**src/rtl/seq_alu_pkg.sv**
```systemverilog
// seq_alu_pkg: shared definitions for the sequential ALU.
//   op_e    - operation codes carried on the 4-bit op input (13..15 are illegal)
//   state_e - control FSM encoding (IDLE / RUN / DONE)
//   is_iter - true for the ops handled by the iterative multiply/divide unit
package seq_alu_pkg;

   typedef enum logic [3:0] {
      OP_ADD = 4'd0,
      OP_SUB = 4'd1,
      OP_MUL = 4'd2,
      OP_DIV = 4'd3,
      OP_SHR = 4'd4,
      OP_SHL = 4'd5,
      OP_ROR = 4'd6,
      OP_ROL = 4'd7,
      OP_AND = 4'd8,
      OP_OR  = 4'd9,
      OP_NEG = 4'd10,
      OP_NOT = 4'd11,
      OP_INC = 4'd12
   } op_e;

   typedef enum logic [1:0] {
      S_IDLE = 2'd0,
      S_RUN  = 2'd1,
      S_DONE = 2'd2
   } state_e;

   function automatic logic is_iter(input logic [3:0] op);
      return (op == OP_MUL) || (op == OP_DIV);
   endfunction

endpackage

```
**src/rtl/seq_alu_muldiv.sv**
```systemverilog
// seq_alu_muldiv: iterative unsigned shift-add multiplier / restoring divider.
//   clk, reset  - clock and synchronous active-low reset
//   load        - capture a_in/b_in/is_div and clear the iteration counter
//   step        - perform one iteration (one bit of the operation)
//   is_div      - 1 selects division, 0 multiplication (captured on load)
//   a_in, b_in  - operands
//   last        - current step is the final (WIDTH-th) iteration
//   hi_nxt, lo_nxt - register contents after the current step; after the last
//                    step these are {product} or {remainder, quotient}
module seq_alu_muldiv
   import seq_alu_pkg::*;
#(
   parameter int unsigned WIDTH = 32
) (
   input  logic             clk,
   input  logic             reset,
   input  logic             load,
   input  logic             step,
   input  logic             is_div,
   input  logic [WIDTH-1:0] a_in,
   input  logic [WIDTH-1:0] b_in,
   output logic             last,
   output logic [WIDTH-1:0] hi_nxt,
   output logic [WIDTH-1:0] lo_nxt
);

   localparam int unsigned CW = $clog2(WIDTH) + 1;

   logic [WIDTH-1:0] hi_q, hi_d, lo_q, lo_d, b_q, b_d;
   logic [CW-1:0]    cnt_q, cnt_d;
   logic             div_q, div_d;
   logic [WIDTH:0]   sum, shifted;
   logic             fits;

   // Multiply: lo holds the remaining multiplier bits, hi the partial product;
   // each step adds b when lo[0] is set and shifts {carry,hi,lo} right by one.
   // Divide: {hi,lo} shifts left into the remainder; the quotient bit enters lo[0].
   always_comb begin
      sum     = {1'b0, hi_q} + (lo_q[0] ? {1'b0, b_q} : '0);
      shifted = {hi_q, lo_q[WIDTH-1]};
      fits    = (shifted >= {1'b0, b_q});
      if (div_q) begin
         hi_nxt = fits ? WIDTH'(shifted - {1'b0, b_q}) : shifted[WIDTH-1:0];
         lo_nxt = {lo_q[WIDTH-2:0], fits};
      end else begin
         hi_nxt = sum[WIDTH:1];
         lo_nxt = {sum[0], lo_q[WIDTH-1:1]};
      end
      last = (cnt_q == CW'(WIDTH - 1));
   end

   always_comb begin
      hi_d  = hi_q;
      lo_d  = lo_q;
      b_d   = b_q;
      cnt_d = cnt_q;
      div_d = div_q;
      if (load) begin
         hi_d  = '0;
         lo_d  = a_in;
         b_d   = b_in;
         cnt_d = '0;
         div_d = is_div;
      end else if (step) begin
         hi_d  = hi_nxt;
         lo_d  = lo_nxt;
         cnt_d = cnt_q + 1'b1;
      end
   end

   always_ff @(posedge clk) begin
      if (!reset) begin
         hi_q  <= '0;
         lo_q  <= '0;
         b_q   <= '0;
         cnt_q <= '0;
         div_q <= 1'b0;
      end else begin
         hi_q  <= hi_d;
         lo_q  <= lo_d;
         b_q   <= b_d;
         cnt_q <= cnt_d;
         div_q <= div_d;
      end
   end

endmodule

```
**src/rtl/seq_alu.sv**
```systemverilog
// seq_alu: sequential ALU with single-cycle ops and iterative MUL/DIV.
//   clk, reset            - clock and synchronous active-low reset
//   start, op, a, b       - request strobe, op code and operands
//   busy                  - high while an iterative op runs
//   done                  - one-cycle pulse, results/flags valid
//   result_hi, result_lo  - result words (held until the next done)
//   div_by_zero, illegal_op - status flags valid with done
module seq_alu
   import seq_alu_pkg::*;
#(
   parameter int unsigned WIDTH = 32
) (
   input  logic             clk,
   input  logic             reset,
   input  logic             start,
   input  logic [3:0]       op,
   input  logic [WIDTH-1:0] a,
   input  logic [WIDTH-1:0] b,
   output logic             busy,
   output logic             done,
   output logic [WIDTH-1:0] result_hi,
   output logic [WIDTH-1:0] result_lo,
   output logic             div_by_zero,
   output logic             illegal_op
);

   localparam int unsigned SW = $clog2(WIDTH);

   state_e             state_q, state_d;
   logic [WIDTH-1:0]   res_hi_q, res_hi_d, res_lo_q, res_lo_d;
   logic               dbz_q, dbz_d, ill_q, ill_d;
   logic               accept, iter_go;
   logic [WIDTH-1:0]   sc_hi, sc_lo;
   logic               sc_dbz, sc_ill;
   logic [2*WIDTH-1:0] rot_l, rot_r;
   logic               md_last;
   logic [WIDTH-1:0]   md_hi, md_lo;

   // DIV by zero resolves in one cycle; every other MUL/DIV iterates.
   assign accept  = start && (state_q != S_RUN);
   assign iter_go = accept && is_iter(op) && !((op == OP_DIV) && (b == '0));

   seq_alu_muldiv #(.WIDTH(WIDTH)) u_muldiv (
      .clk    (clk),
      .reset  (reset),
      .load   (iter_go),
      .step   (state_q == S_RUN),
      .is_div (op == OP_DIV),
      .a_in   (a),
      .b_in   (b),
      .last   (md_last),
      .hi_nxt (md_hi),
      .lo_nxt (md_lo)
   );

   // Rotations use a doubled operand so a zero amount naturally returns a.
   always_comb begin
      rot_l  = {a, a} << b[SW-1:0];
      rot_r  = {a, a} >> b[SW-1:0];
      sc_hi  = '0;
      sc_lo  = '0;
      sc_dbz = 1'b0;
      sc_ill = 1'b0;
      case (op)
         OP_ADD: sc_lo = a + b;
         OP_SUB: sc_lo = a - b;
         OP_DIV: begin
            sc_lo  = '1;
            sc_hi  = a;
            sc_dbz = 1'b1;
         end
         OP_SHR: sc_lo = (b >= WIDTH'(WIDTH)) ? '0 : (a >> b);
         OP_SHL: sc_lo = (b >= WIDTH'(WIDTH)) ? '0 : (a << b);
         OP_ROR: sc_lo = rot_r[WIDTH-1:0];
         OP_ROL: sc_lo = rot_l[2*WIDTH-1:WIDTH];
         OP_AND: sc_lo = a & b;
         OP_OR:  sc_lo = a | b;
         OP_NEG: sc_lo = '0 - a;
         OP_NOT: sc_lo = ~a;
         OP_INC: sc_lo = a + 1'b1;
         OP_MUL: sc_lo = '0;
         default: sc_ill = 1'b1;
      endcase
   end

   // FSM: state register
   always_ff @(posedge clk) begin
      if (!reset) state_q <= S_IDLE;
      else        state_q <= state_d;
   end

   // FSM: next state
   always_comb begin
      state_d = state_q;
      case (state_q)
         S_IDLE, S_DONE: begin
            if (iter_go)     state_d = S_RUN;
            else if (accept) state_d = S_DONE;
            else             state_d = S_IDLE;
         end
         S_RUN:   if (md_last) state_d = S_DONE;
         default: state_d = S_IDLE;
      endcase
   end

   // FSM: outputs
   always_comb begin
      busy = (state_q == S_RUN);
      done = (state_q == S_DONE);
   end

   // Result registers load only on the edge that enters DONE.
   always_comb begin
      res_hi_d = res_hi_q;
      res_lo_d = res_lo_q;
      dbz_d    = dbz_q;
      ill_d    = ill_q;
      if ((state_q == S_RUN) && md_last) begin
         res_hi_d = md_hi;
         res_lo_d = md_lo;
         dbz_d    = 1'b0;
         ill_d    = 1'b0;
      end else if (accept && !iter_go) begin
         res_hi_d = sc_hi;
         res_lo_d = sc_lo;
         dbz_d    = sc_dbz;
         ill_d    = sc_ill;
      end
   end

   always_ff @(posedge clk) begin
      if (!reset) begin
         res_hi_q <= '0;
         res_lo_q <= '0;
         dbz_q    <= 1'b0;
         ill_q    <= 1'b0;
      end else begin
         res_hi_q <= res_hi_d;
         res_lo_q <= res_lo_d;
         dbz_q    <= dbz_d;
         ill_q    <= ill_d;
      end
   end

   assign result_hi   = res_hi_q;
   assign result_lo   = res_lo_q;
   assign div_by_zero = dbz_q;
   assign illegal_op  = ill_q;

endmodule

```
**config.mk**
```make
export PLATFORM = asap7
export DESIGN_NAME = seq_alu
export DESIGN_NICKNAME = d
export VERILOG_FILES = /design/src/rtl/seq_alu_pkg.sv /design/src/rtl/seq_alu_muldiv.sv /design/src/rtl/seq_alu.sv
export SDC_FILE = /design/constraint.sdc
export NUM_CORES = 1
export LEC_CHECK = 0
export BUFFER_PORTS_ARGS = -buffer_cell BUFx3_ASAP7_75t_R
export CAP_MARGIN = 20
export CORE_ASPECT_RATIO = 2
export CORE_MARGIN = 3
export CORE_UTILIZATION = 25
export CORNER = BC
export CTS_CLUSTER_SIZE = 40
export DETAILED_ROUTE_END_ITERATION = 16
export HOLD_SLACK_MARGIN = 6.0
export PLACE_DENSITY_LB_ADDON = 0.1
export SLEW_MARGIN = 10
export SYNTH_ARGS = -nofsm -noshare
export SYNTH_HDL_FRONTEND = slang
export SYNTH_SLANG_ARGS = --single-unit
```
**constraint.sdc**
```tcl
# times in ps, capacitances in fF
create_clock -name clk -period 646 [get_ports clk]
set_clock_uncertainty 20 [all_clocks]
set_input_delay 32.3 -clock clk [delete_from_list [all_inputs] [get_ports clk]]
set_output_delay 32.3 -clock clk [all_outputs]
set_load 3 [all_outputs]
```
; ---- Word-level counts from Yosys, hierarchy flattened
; Cells that the tools add are included.
; Widths: inputs -> output; s select.
[totals]
reg_bits = 171
out_inout_bits = 68
elab_cells = 82
inputBits = 71
[classes]
shift = 4
n_reduce_logical = 18
n_eq_ne = 17
order_cmp = 2
n_addsub = 7
mux = 20
bitwise_logic = 4
[ops]
columns = operator, n
row1 = $mux 32, 13
row2 = $pmux 32 s12, 1
row3 = $shl 64x5->64, 1
row4 = $shr 64x5->32, 1
row5 = $sub 32x32->32, 2
row6 = $add 32x32->33, 1
row7 = $ge 33x32->1, 1
row8 = $add 32x1->32 const B, 1
row9 = $add 32x32->32, 1
row10 = $and 32x32->32, 1
row11 = $ge 32x6->1 const B, 1
row12 = $logic_not 32->1, 1
row13 = $not 32->32, 1
row14 = $or 32x32->32, 1
row15 = $shl 32x32->32, 1
row16 = $shr 32x32->32, 1
row17 = $sub 1x32->32 const A, 1
row18 = $eq 4x4->1 const B, 5
row19 = $eq 4x3->1 const B, 4
row20 = $reduce_or 13->1, 1
row21 = $eq 4x2->1 const B, 2
row22 = $add 6x1->6 const B, 1
row23 = $eq 6x5->1 const B, 1
row24 = $logic_and 1x1->1, 6
row25 = 14 further kinds, 22

; ---- Logic depth before layout (Yosys ltp)
; Gate-level depths: netlist (run 1).
[logic_depth]
word_depth = 8
ltp_mapped = 18
ltp_nobuf = 15

; ---- Modules after synthesis
; A second synthesis (run 1) with hierarchy kept.
[hier_totals]
hier_cells = 3583
hier_area_um2 = 390.861
[modules_own_cells]
columns = mod, n_inst, cells_each, seq_area_each_um2, area_per_inst_um2
row1 = seq_alu, 1, 2118, 19.829, 220.770
row2 = seq_alu_muldiv, 1, 1465, 30.035, 170.090

; ---- Worst setup path before layout (run 1)
; OpenSTA, ideal clock, no wires.
[synth_timing]
path_type = register -> register
startpoint = register u_muldiv.lo_q[0]
endpoint = register res_hi_q[27] (netlist: result_hi[27])
period_less_slack_ps = 511.2
path_buffers = 5
stages_incl_launch_ff = 19
path_slack_ps = 134.8
arrival_time_ps = 476.1
t_required_ps = 610.9
setup_ps = 15.1
cell_sequence = DFFHQNx1 -> BUFx2 -> BUFx2 -> BUFx2 -> BUFx2 -> BUFx2 -> OR3x1 -> FAx1 -> AO21x1 -> AOI211x1 -> OAI22x1 -> AND5x1 -> OA21x2 -> AO211x2 -> AO21x1 -> XOR2x2 -> AND3x1 -> AO221x1 -> OA21x2
[synth_between]
elab_chain_len = 4
[synth_lines]
columns = element, line
row1 = start: declaration, seq_alu_muldiv.sv:29  ; logic [WIDTH-1:0] hi_q, hi_d, lo_q, lo_d, b_q, b_d;
row2 = start signal: assignment, seq_alu_muldiv.sv:80  ; lo_q <= lo_d;
row3 = $mux 32, seq_alu_muldiv.sv:39  ; sum = {1'b0, hi_q} + (lo_q[0] ? {1'b0, b_q} : '0);
row4 = $add 32x32->33, seq_alu_muldiv.sv:39
row5 = $mux 32, seq_alu_muldiv.sv:42  ; if (div_q) begin
row6 = $mux 32, seq_alu.sv:118  ; if ((state_q == S_RUN) && md_last) begin
row7 = end signal: assignment, seq_alu.sv:138  ; res_hi_q <= res_hi_d;
row8 = end: declaration, seq_alu.sv:30  ; logic [WIDTH-1:0] res_hi_q, res_hi_d, res_lo_q, res_lo_d;
; Every way passes these cells.
; A chain may end at the register's enable or synchronous reset.

; ---- Worst setup path after layout (run 1)
[layout_timing]
startpoint = register u_muldiv.lo_q[0]
endpoint = register u_muldiv.hi_q[28]
[layout_between]
elab_chain_len = 3
[layout_lines]
columns = element, line
row1 = $mux 32, seq_alu_muldiv.sv:39
row2 = $add 32x32->33, seq_alu_muldiv.sv:39
row3 = $mux 32, seq_alu_muldiv.sv:42
row4 = end signal: assignment, seq_alu_muldiv.sv:79  ; hi_q <= hi_d;
row5 = end: declaration, seq_alu_muldiv.sv:29
; Every way passes these cells.

==> results of run 1 <==
cells in the mapped netlist, drive strengths merged:
cell	instances	area [µm²]
AO21	412	36.1
BUF	340	25.1
AND2	298	26.1
OA211	258	30.1
INV	243	10.6
OA21	190	19.4
NAND2	184	16.1
NOR2	183	16.0
DFFHQN	171	49.9
XNOR2	148	23.8
AND3	144	12.6
OR3	135	11.9
OR2	111	9.71
OAI21	67	7.81
AOI21	65	7.58
MAJ	60	7.87
AO32	57	6.65
AO221	56	8.16
OR4	52	5.31
AND4	49	5.00
XOR2	33	5.29
AOI211	30	5.25
OAI22	21	3.06
AO31	20	4.67
OA31	19	4.16
AND5	18	2.10
OR5	18	2.10
AO22	17	2.25
NOR3	13	2.08
OA22	12	1.75
AOI221	11	2.25
NAND3	11	1.76
AO211	9	2.10
OA222	7	1.22
AO222	6	1.05
OA33	5	0.729
AOI22	4	0.583
FA	3	0.612
final cells by class:
type,instances,area (µm²)
fillers,7363,1090
clock inverters,1,0.0729
inverters,243,10.7
flip-flops and latches,171,49.9
repair buffers,309,25.9
well taps,506,14.8
multi-input cells,2726,293
clock buffers,32,10.2
logic make-up after synthesis:
| logic type | share of synthesized area (%) |
|---|---|
| AO/OA/AOI/OAI | 38.2 |
| AND/OR/NAND/NOR | 29.2 |
| adder cells (fa/ha/maj) | 2.24 |
| buffers and inverters | 9.44 |
| XOR/XNOR | 7.68 |
| flip-flops | 13.2 |
layer usage:
layer	up-vias	track usage (%)	wire (µm)	part of all wire (%)
M1	12500	-	-	-
M2	20500	17.8	5780	30
M3	1814	26.4	10900	57
M4	333	1.90	1090	5.7
M5	0	5.35	1530	7.9
M6	0	0	0	0
M7	-	0	0	0
metrics by stage:
| step | hold slack (ps) | util, % | instances | worst slack, ps |
|---|---|---|---|---|
| 2_1_floorplan | 23.4 | - | 3480 | 135 |
| 3_3_place_gp | 26.5 | 25.6 | 3821 | 146 |
| 3_5_place_dp | 26.5 | 25.7 | 3822 | 146 |
| 4_1_cts | 6.42 | 27.0 | 3988 | 164 |
| 5_1_grt | 15.1 | 27.0 | 3988 | 155 |
| 6_report | 19.3 | 27.0 | 3988 | 163 |
critical path: cells and delay by family, from the launching register on:
family / cells / cell delay [ps]
flip-flops: 1 / 76
AND/OR/NAND/NOR: 4 / 110
buffers and inverters: 1 / 81
AO/OA/AOI/OAI: 7 / 173
worst paths after layout:
path	end	slack [ps]	cells after the start
max	u_muldiv.hi_q[28]	163	12
max reg2reg	u_muldiv.hi_q[28]	163	12
min reg2reg	div_by_zero	27	2
min	u_muldiv.b_q[16]	19	5
power by group:
group	switching [mW]	internal [mW]
Clock	0.197	0.457
Sequential	0.0219	0.423
Combinational	0.484	0.398
Total	0.703	1.28
state kept, by name, summed over array words and instances, names as in the netlist:
name / cells
u_muldiv.hi_q: 32
result_hi: 32
illegal_op: 1
u_muldiv.cnt_q: 6
result_lo: 32
u_muldiv.b_q: 32
state_q: 2
u_muldiv.lo_q: 32
u_muldiv.div_q: 1
div_by_zero: 1
==> metrics.txt, run 1 <==
Mapped Nets 3554; Overflow after GRT 0; Post-Route Setup TNS 0 ps; # DRC 0; die height 61.0 µm; post-route ant nets 0; Die Width 33.5 µm; vias in the first global route 30.5k; placed cell areas 385 µm²; pwr dens 4900 nW/µm²; Final Wtd Congestion 0.657; Clock Tree Buf Depth 3; number of buffers created by CTS 25; most common cell after layout, fill and taps aside AO21x1; MaxCap Viol Count 0; IO buf count 138; ratio of cells with drive above 1 in the final layout 43.9%; mapped cell area 379 µm²; slew margin rel. 16.8%; n_diodes 0; first-pass GRT wire length 25000 µm; crit path launch type flip-flop; worst skew pair latency 64 ps; hold_sp b[16]; post-synthesis cell count 3480; crit path time final 483 ps; max-slew violations 0; # IOs 139; 1st-iter DRT viols 674; Leakage 283 nW; Worst Setup End Kind flip-flop; Area growth, synth to finish 6.85%; clock slew at the register clock pins of the worst setup and hold paths 10 ps; HP Class in -> reg; drt via density 8.80; crit-path max FO 26; critical path required time 683 ps; slowest cell on the critical path INVx1; gr usage total 10.8%; most frequent cells in the layout AO21x1 (409), AND2x2 (298), OA211x2 (258), INVx1 (241), OA21x2 (190); Site Rows 202; CTS tree built; Seq/Total Area, Yosys 13.2%; RSZ-0062 raised after global routing false; Hold Buf Count CTS 133; Starting Density 25.3%; Max Freq 2070 MHz; YS warnings 1; Final Hold Viols 0; worst-path cell chain INVx1, AND5x1, OR3x1, AO22x1, AO221x1, AO21x1, AO21x1, OR4x1, AO21x1, OA211x2, AND2x2, AO21x1; root buffer cell BUFx16f; register bit total from synthesis 171; kind of critical path reg -> reg; DR pass1 iterations 6; CTS HTree Levels 4; vias post-DR 35.1k; total power 1.98 mW; Max IR drop VDD 2.44 mV; Data arrival, critical path 520 ps; count of different cell masters after synthesis 44; Max stage delay on crit path 81 ps; cell mode on critical path AO21x1; Post-Syn Area per Cell 0.109 µm²; Final Instance Area 405 µm²; Resized Gates After CTS 0; NumNets Final 3550; total wire length 19300 µm; DPL Wire Length 15300 µm; Sink Count 171; Avg WL per Cell 4.85 µm; outcome finished clean; core area 1500 µm²; Worst R2R Start u_muldiv.lo_q[0]; die area 2050 µm²; crit path launch u_muldiv.lo_q[0]; Setup Buffers After CTS 0; actual slew at the worst max-slew pin 266 ps; number of setup violations in the final report 0; final cycle utilization of the critical path 74.7%; largest net degree at the start of global routing 92
Power figures use the tool's default switching activity.
==> run 2, diff against run 1 <==
- clock period: 646 -> 485 ps (I/O delays scaled with it)
==> run 2 against run 1 <==
Compared with the run above:
- the flow now finishes with violations (slew limit)
- setup slack got worse by 120 ps
- sequential cell count did not move
- final cell count rose by 2.0%
- core utilization up 0.47 points
- power rose by 35%
- final area grew 1.8%
- sequential power increased by 32%
- worst hold slack worse by 1.5 ps
- critical endpoint is now result_hi[31]
- largest cell class unchanged
- largest power group unchanged
==> metrics.txt, run 2 (synthesis gave the netlist of run 1 again) <==
Fill cells 7443; crit-path max FO 14; Leakage 291 nW; DR pass1 iterations 4; max-slew violations 32; Sw Ratio 35.4%; DPL Wire Length 15700 µm; failing checks slew limit; placed instance count 3881; Place WS 47.4 ps; Avg WL per Cell 4.87 µm; clock slew at the register clock pins of the worst setup and hold paths 11 ps; Site Rows 202; NumNets Final 3630; total wire length 19800 µm; final cycle utilization of the critical path 90.6%; Area growth, synth to finish 8.73%; vias in the first global route 30.8k; IO buf count 138; Sink Count 171; Final Wtd Congestion 0.679; Post-Route Setup TNS 0 ps; post-route ant nets 0; # DRC 0; die area 2050 µm²; first-pass GRT wire length 25600 µm; most frequent cells in the layout AO21x1 (409), AND2x2 (298), OA211x2 (258), INVx1 (241), BUFx3 (216); actual slew at the worst max-slew pin 347 ps; crit path launch type flip-flop; RSZ-0062 raised after global routing false; sequential power share 22.0%; Final WS setup 45.5 ps; Starting Density 25.3%; CTS tree built; Data arrival, critical path 470 ps; HP Class in -> reg; Non-Filler Instances 4067; outcome finished with violations; Switching Power 0.947 mW; root buffer cell BUFx16f; drt via density 8.84; number of setup violations in the final report 0; most common cell after layout, fill and taps aside AO21x1; critical path required time 516 ps; ratio of cells with drive above 1 in the final layout 45.1%; pwr dens 6490 nW/µm²; worst skew pair latency 63 ps; power share of the combinational group 44.9%; vias post-DR 35.9k; Final Instance Area 412 µm²; # IOs 139; MaxCap Viol Count 0; n_diodes 0; number of buffers created by CTS 25; slew margin rel. -8.42%; Max IR drop VDD 3.07 mV; gr usage total 11.1%; cell-internal power 1.73 mW; Clock Tree Buf Depth 3; Die Width 33.5 µm; placed cell areas 390 µm²; Final Hold Viols 0; 1st-iter DRT viols 738; die height 61.0 µm; Worst Setup End Kind flip-flop; CTS HTree Levels 4; crit path time final 439 ps; kind of critical path reg -> reg; Max Freq 2280 MHz; core area 1500 µm²; Clk pwr share 33.1%; largest net degree at the start of global routing 97; Overflow after GRT 0
## run 2: area by class of cell
type / instances / area (µm²) / share of cell area [%]
repair buffers: 389 / 32.9 / 7.99
flip-flops and latches: 171 / 49.9 / 12.1
well taps: 506 / 14.8 / 3.58
multi-input cells: 2726 / 293 / 71.2
clock buffers: 32 / 10.4 / 2.52
inverters: 243 / 10.7 / 2.59
## run 2: worst paths after layout
check / from / to / slack [ps] / depth (start not counted)
min reg2reg: u_muldiv.cnt_q[3] / u_muldiv.cnt_q[3] / 29 / 2
min: b[7] / u_muldiv.b_q[7] / 18 / 6
max reg2reg: u_muldiv.hi_q[10] / result_hi[31] / 46 / 12
max: u_muldiv.hi_q[10] / result_hi[31] / 46 / 12
## run 2: per-layer routing
metal	vias up	GRT usage (%)	part of all wire [%]	wire [µm]
M1	12600	-	-	-
M2	21200	18.1	29	5810
M3	1814	27.1	57	11300
M4	300	1.96	5.8	1150
M5	6	5.57	7.7	1530
M6	4	0.00301	0	0
M7	-	0.168	0.18	35
## run 2: metrics by stage
step / total power [mW] / hold slack [ps] / utilization, %
6_report: 2.67 / 17.8 / 27.5
5_1_grt: 2.73 / 14.8 / 27.5
4_1_cts: 2.68 / 6.09 / 27.5
3_5_place_dp: 1.77 / 28.5 / 26.0
3_3_place_gp: 1.77 / 28.1 / 26.0
2_1_floorplan: 1.52 / 15.3 / -
## run 2: what timing repair did
item | in CTS | in global routing
hold buffers | 154 | 0
setup buffers | 0 | 0
endpoints found under the hold margin | 112 | 0
resized for setup | 0 | 0
## run 2: power groups by stage
stage               sequential, mW  clock (mW)  combinational (mW)
floorplan                    0.587           0               0.928
global placement             0.601           0                1.17
detailed placement           0.601           0                1.17
CTS                          0.587       0.895                1.20
global route                 0.587       0.910                1.24
finish                       0.587       0.885                1.20
## run 2: critical path, stage by stage (launching register included)
cell      delay [ps]
DFFHQNx1          63
XNOR2x2           32
AND2x2            18
AND3x1            29
AND5x1            36
AOI211x1          17
MAJx2             24
NAND2x1           29
OR3x2             44
AND4x1            33
XNOR2x2           24
AND2x2            16
OA31x2            20
==> run 3, diff against run 2 <==
- CORE_UTILIZATION: 25 -> 64
==> run 3 against run 2 <==
Compared with the run above:
- the flow still finishes with violations (slew limit)
- via count is 0.68% higher
- first-iteration DRC count grew 69%
- clock power fell by 33%
- critical path depth increased by 2
- final area fell by 3.3%
- routed wire length is 25% lower
- global-route usage rose by 7.0 points
- sequential share of layout area is 0.41 points higher
- register-to-register slack about the same
- sequential cell count is the same
- largest power group unchanged
==> metrics.txt, run 3 (synthesis gave the netlist of run 1 again) <==
Place WS 47.4 ps; NumNets Final 3604; Reg2Reg Depth 12; drt via density 9.56; hold depth 3; # DRC 0; DPL Wire Length 11500 µm; largest net degree at the start of global routing 132; crit path time final 447 ps; max-slew violations 70; actual slew at the worst max-slew pin 375 ps; # IOs 139; Final Wtd Congestion 0.734; Final Hold Viols 0; slew margin rel. -17.2%; Non-Filler Instances 3787; Data arrival, critical path 489 ps; largest delay contributor family on the critical path compound AO/OA/AOI/OAI gates; Resized Gates After CTS 0; vias post-DR 36.2k; first-pass GRT wire length 20300 µm; failing checks slew limit; most common cell after layout, fill and taps aside AO21x1; vias in the first global route 32.5k; placed instance count 3597; clock slew at the register clock pins of the worst setup and hold paths 15 ps; CTS tree built; RSZ-0062 raised after global routing false; die area 937 µm²; Overflow after GRT 0; Clock Tree Buf Depth 3; Max stage delay on crit path 69 ps; pwr dens 5860 nW/µm²; post-route ant nets 0; worst-path cell chain BUFx3, BUFx6f, NAND2x1, OA211x2, AO21x1, AND2x2, AO21x1, OR2x2, OA21x2, AO21x1, AOI22x1, OR5x1, AO221x1, OA211x2; Die Width 23.2 µm; Buffers & Inverters on Critical Path 2; critical path required time 527 ps; worst skew pair latency 69 ps; outcome finished with violations; Worst Setup End Kind flip-flop; Site Rows 126; crit path launch type input pin; n_diodes 0; Sink Count 171; Starting Density 64.8%; worst hold slack 7.46 ps; Avg WL per Cell 3.91 µm; HP Class in -> reg; cell mode on critical path AO21x1; slowest cell on the critical path NAND2x1; Crit. path cell count 14; Leakage 284 nW; number of buffers created by CTS 25; IO buf count 138; DR pass1 iterations 5; final cycle utilization of the critical path 92.1%; core area 584 µm²; Max IR drop VDD 2.68 mV; die height 40.4 µm; number of setup violations in the final report 0; gr usage total 18.1%; Final WS setup 38.3 ps; Max Freq 2240 MHz; MaxCap Viol Count 0; kind of critical path in -> reg; Post-Route Setup TNS 0 ps; Area growth, synth to finish 5.18%; ratio of cells with drive above 1 in the final layout 44.7%; crit-path max FO 131; 1st-iter DRT viols 1244; most frequent cells in the layout AO21x1 (409), AND2x2 (298), OA211x2 (258), INVx1 (241), BUFx3 (191); total wire length 14800 µm; root buffer cell BUFx8; total power 2.34 mW; CTS HTree Levels 4
[run 3: cell types whose count changed in the layout (fill, tap and decap cells not counted), moves of 2 or more]
cell / delta
BUFx12: -2
BUFx16f: -8
BUFx2: +3
BUFx24: -8
BUFx3: -25
BUFx4f: +2
BUFx6f: -5
BUFx8: +17
[run 3: cell type report]
class | instances | area (µm²)
Sequential cell | 171 | 49.9
Tap cell | 252 | 7.35
Multi-Input combinational cell | 2726 | 293
Clock buffer | 32 | 6.75
Fill cell | 3369 | 186
Timing Repair Buffer | 363 | 30.5
Inverter | 243 | 10.7
[run 3: routing by layer]
metal | vias to the layer above | global-route usage [%] | wire length (µm)
M7 | - | 2.77 | 262
M1 | 12600 | - | -
M6 | 51 | 0.0921 | 30
M5 | 62 | 16.7 | 2200
M4 | 951 | 4.90 | 1960
M2 | 18800 | 26.7 | 3090
M3 | 3716 | 38.5 | 7260
[run 3: where the power goes]
group	internal [mW]	total (mW)	switching, mW
Sequential	0.560	0.583	0.0223
Combinational	0.541	1.16	0.621
Clock	0.373	0.591	0.218
[run 3: final timing paths]
check | from | endpoint | slack [ps]
hold reg to reg | u_muldiv.cnt_q[3] | u_muldiv.cnt_q[3] | 29
hold / removal | reset | u_muldiv.b_q[4] | 7
setup reg to reg | u_muldiv.hi_q[3] | u_muldiv.hi_q[9] | 45
setup / recovery | b[1] | result_lo[16] | 38
[run 3: what timing repair did]
| item | in CTS | in global routing |
|---|---|---|
| hold buffers | 157 | 0 |
| hold endpoints to repair | 107 | 0 |
| setup buffers | 0 | 0 |
[run 3: metrics by stage]
| step | util (%) | cell area [µm²] |
|---|---|---|
| final | 68.2 | 398 |
| after global routing | 68.2 | 398 |
| after CTS | 68.1 | 398 |
| after detailed placement | 65.0 | 380 |
| after global placement | 65.0 | 380 |
| after floorplan | - | 379 |
[run 3: tightest hold or removal path: stages]
cell	delay, ps
BUFx2	10
BUFx3	35
OA211x2	26
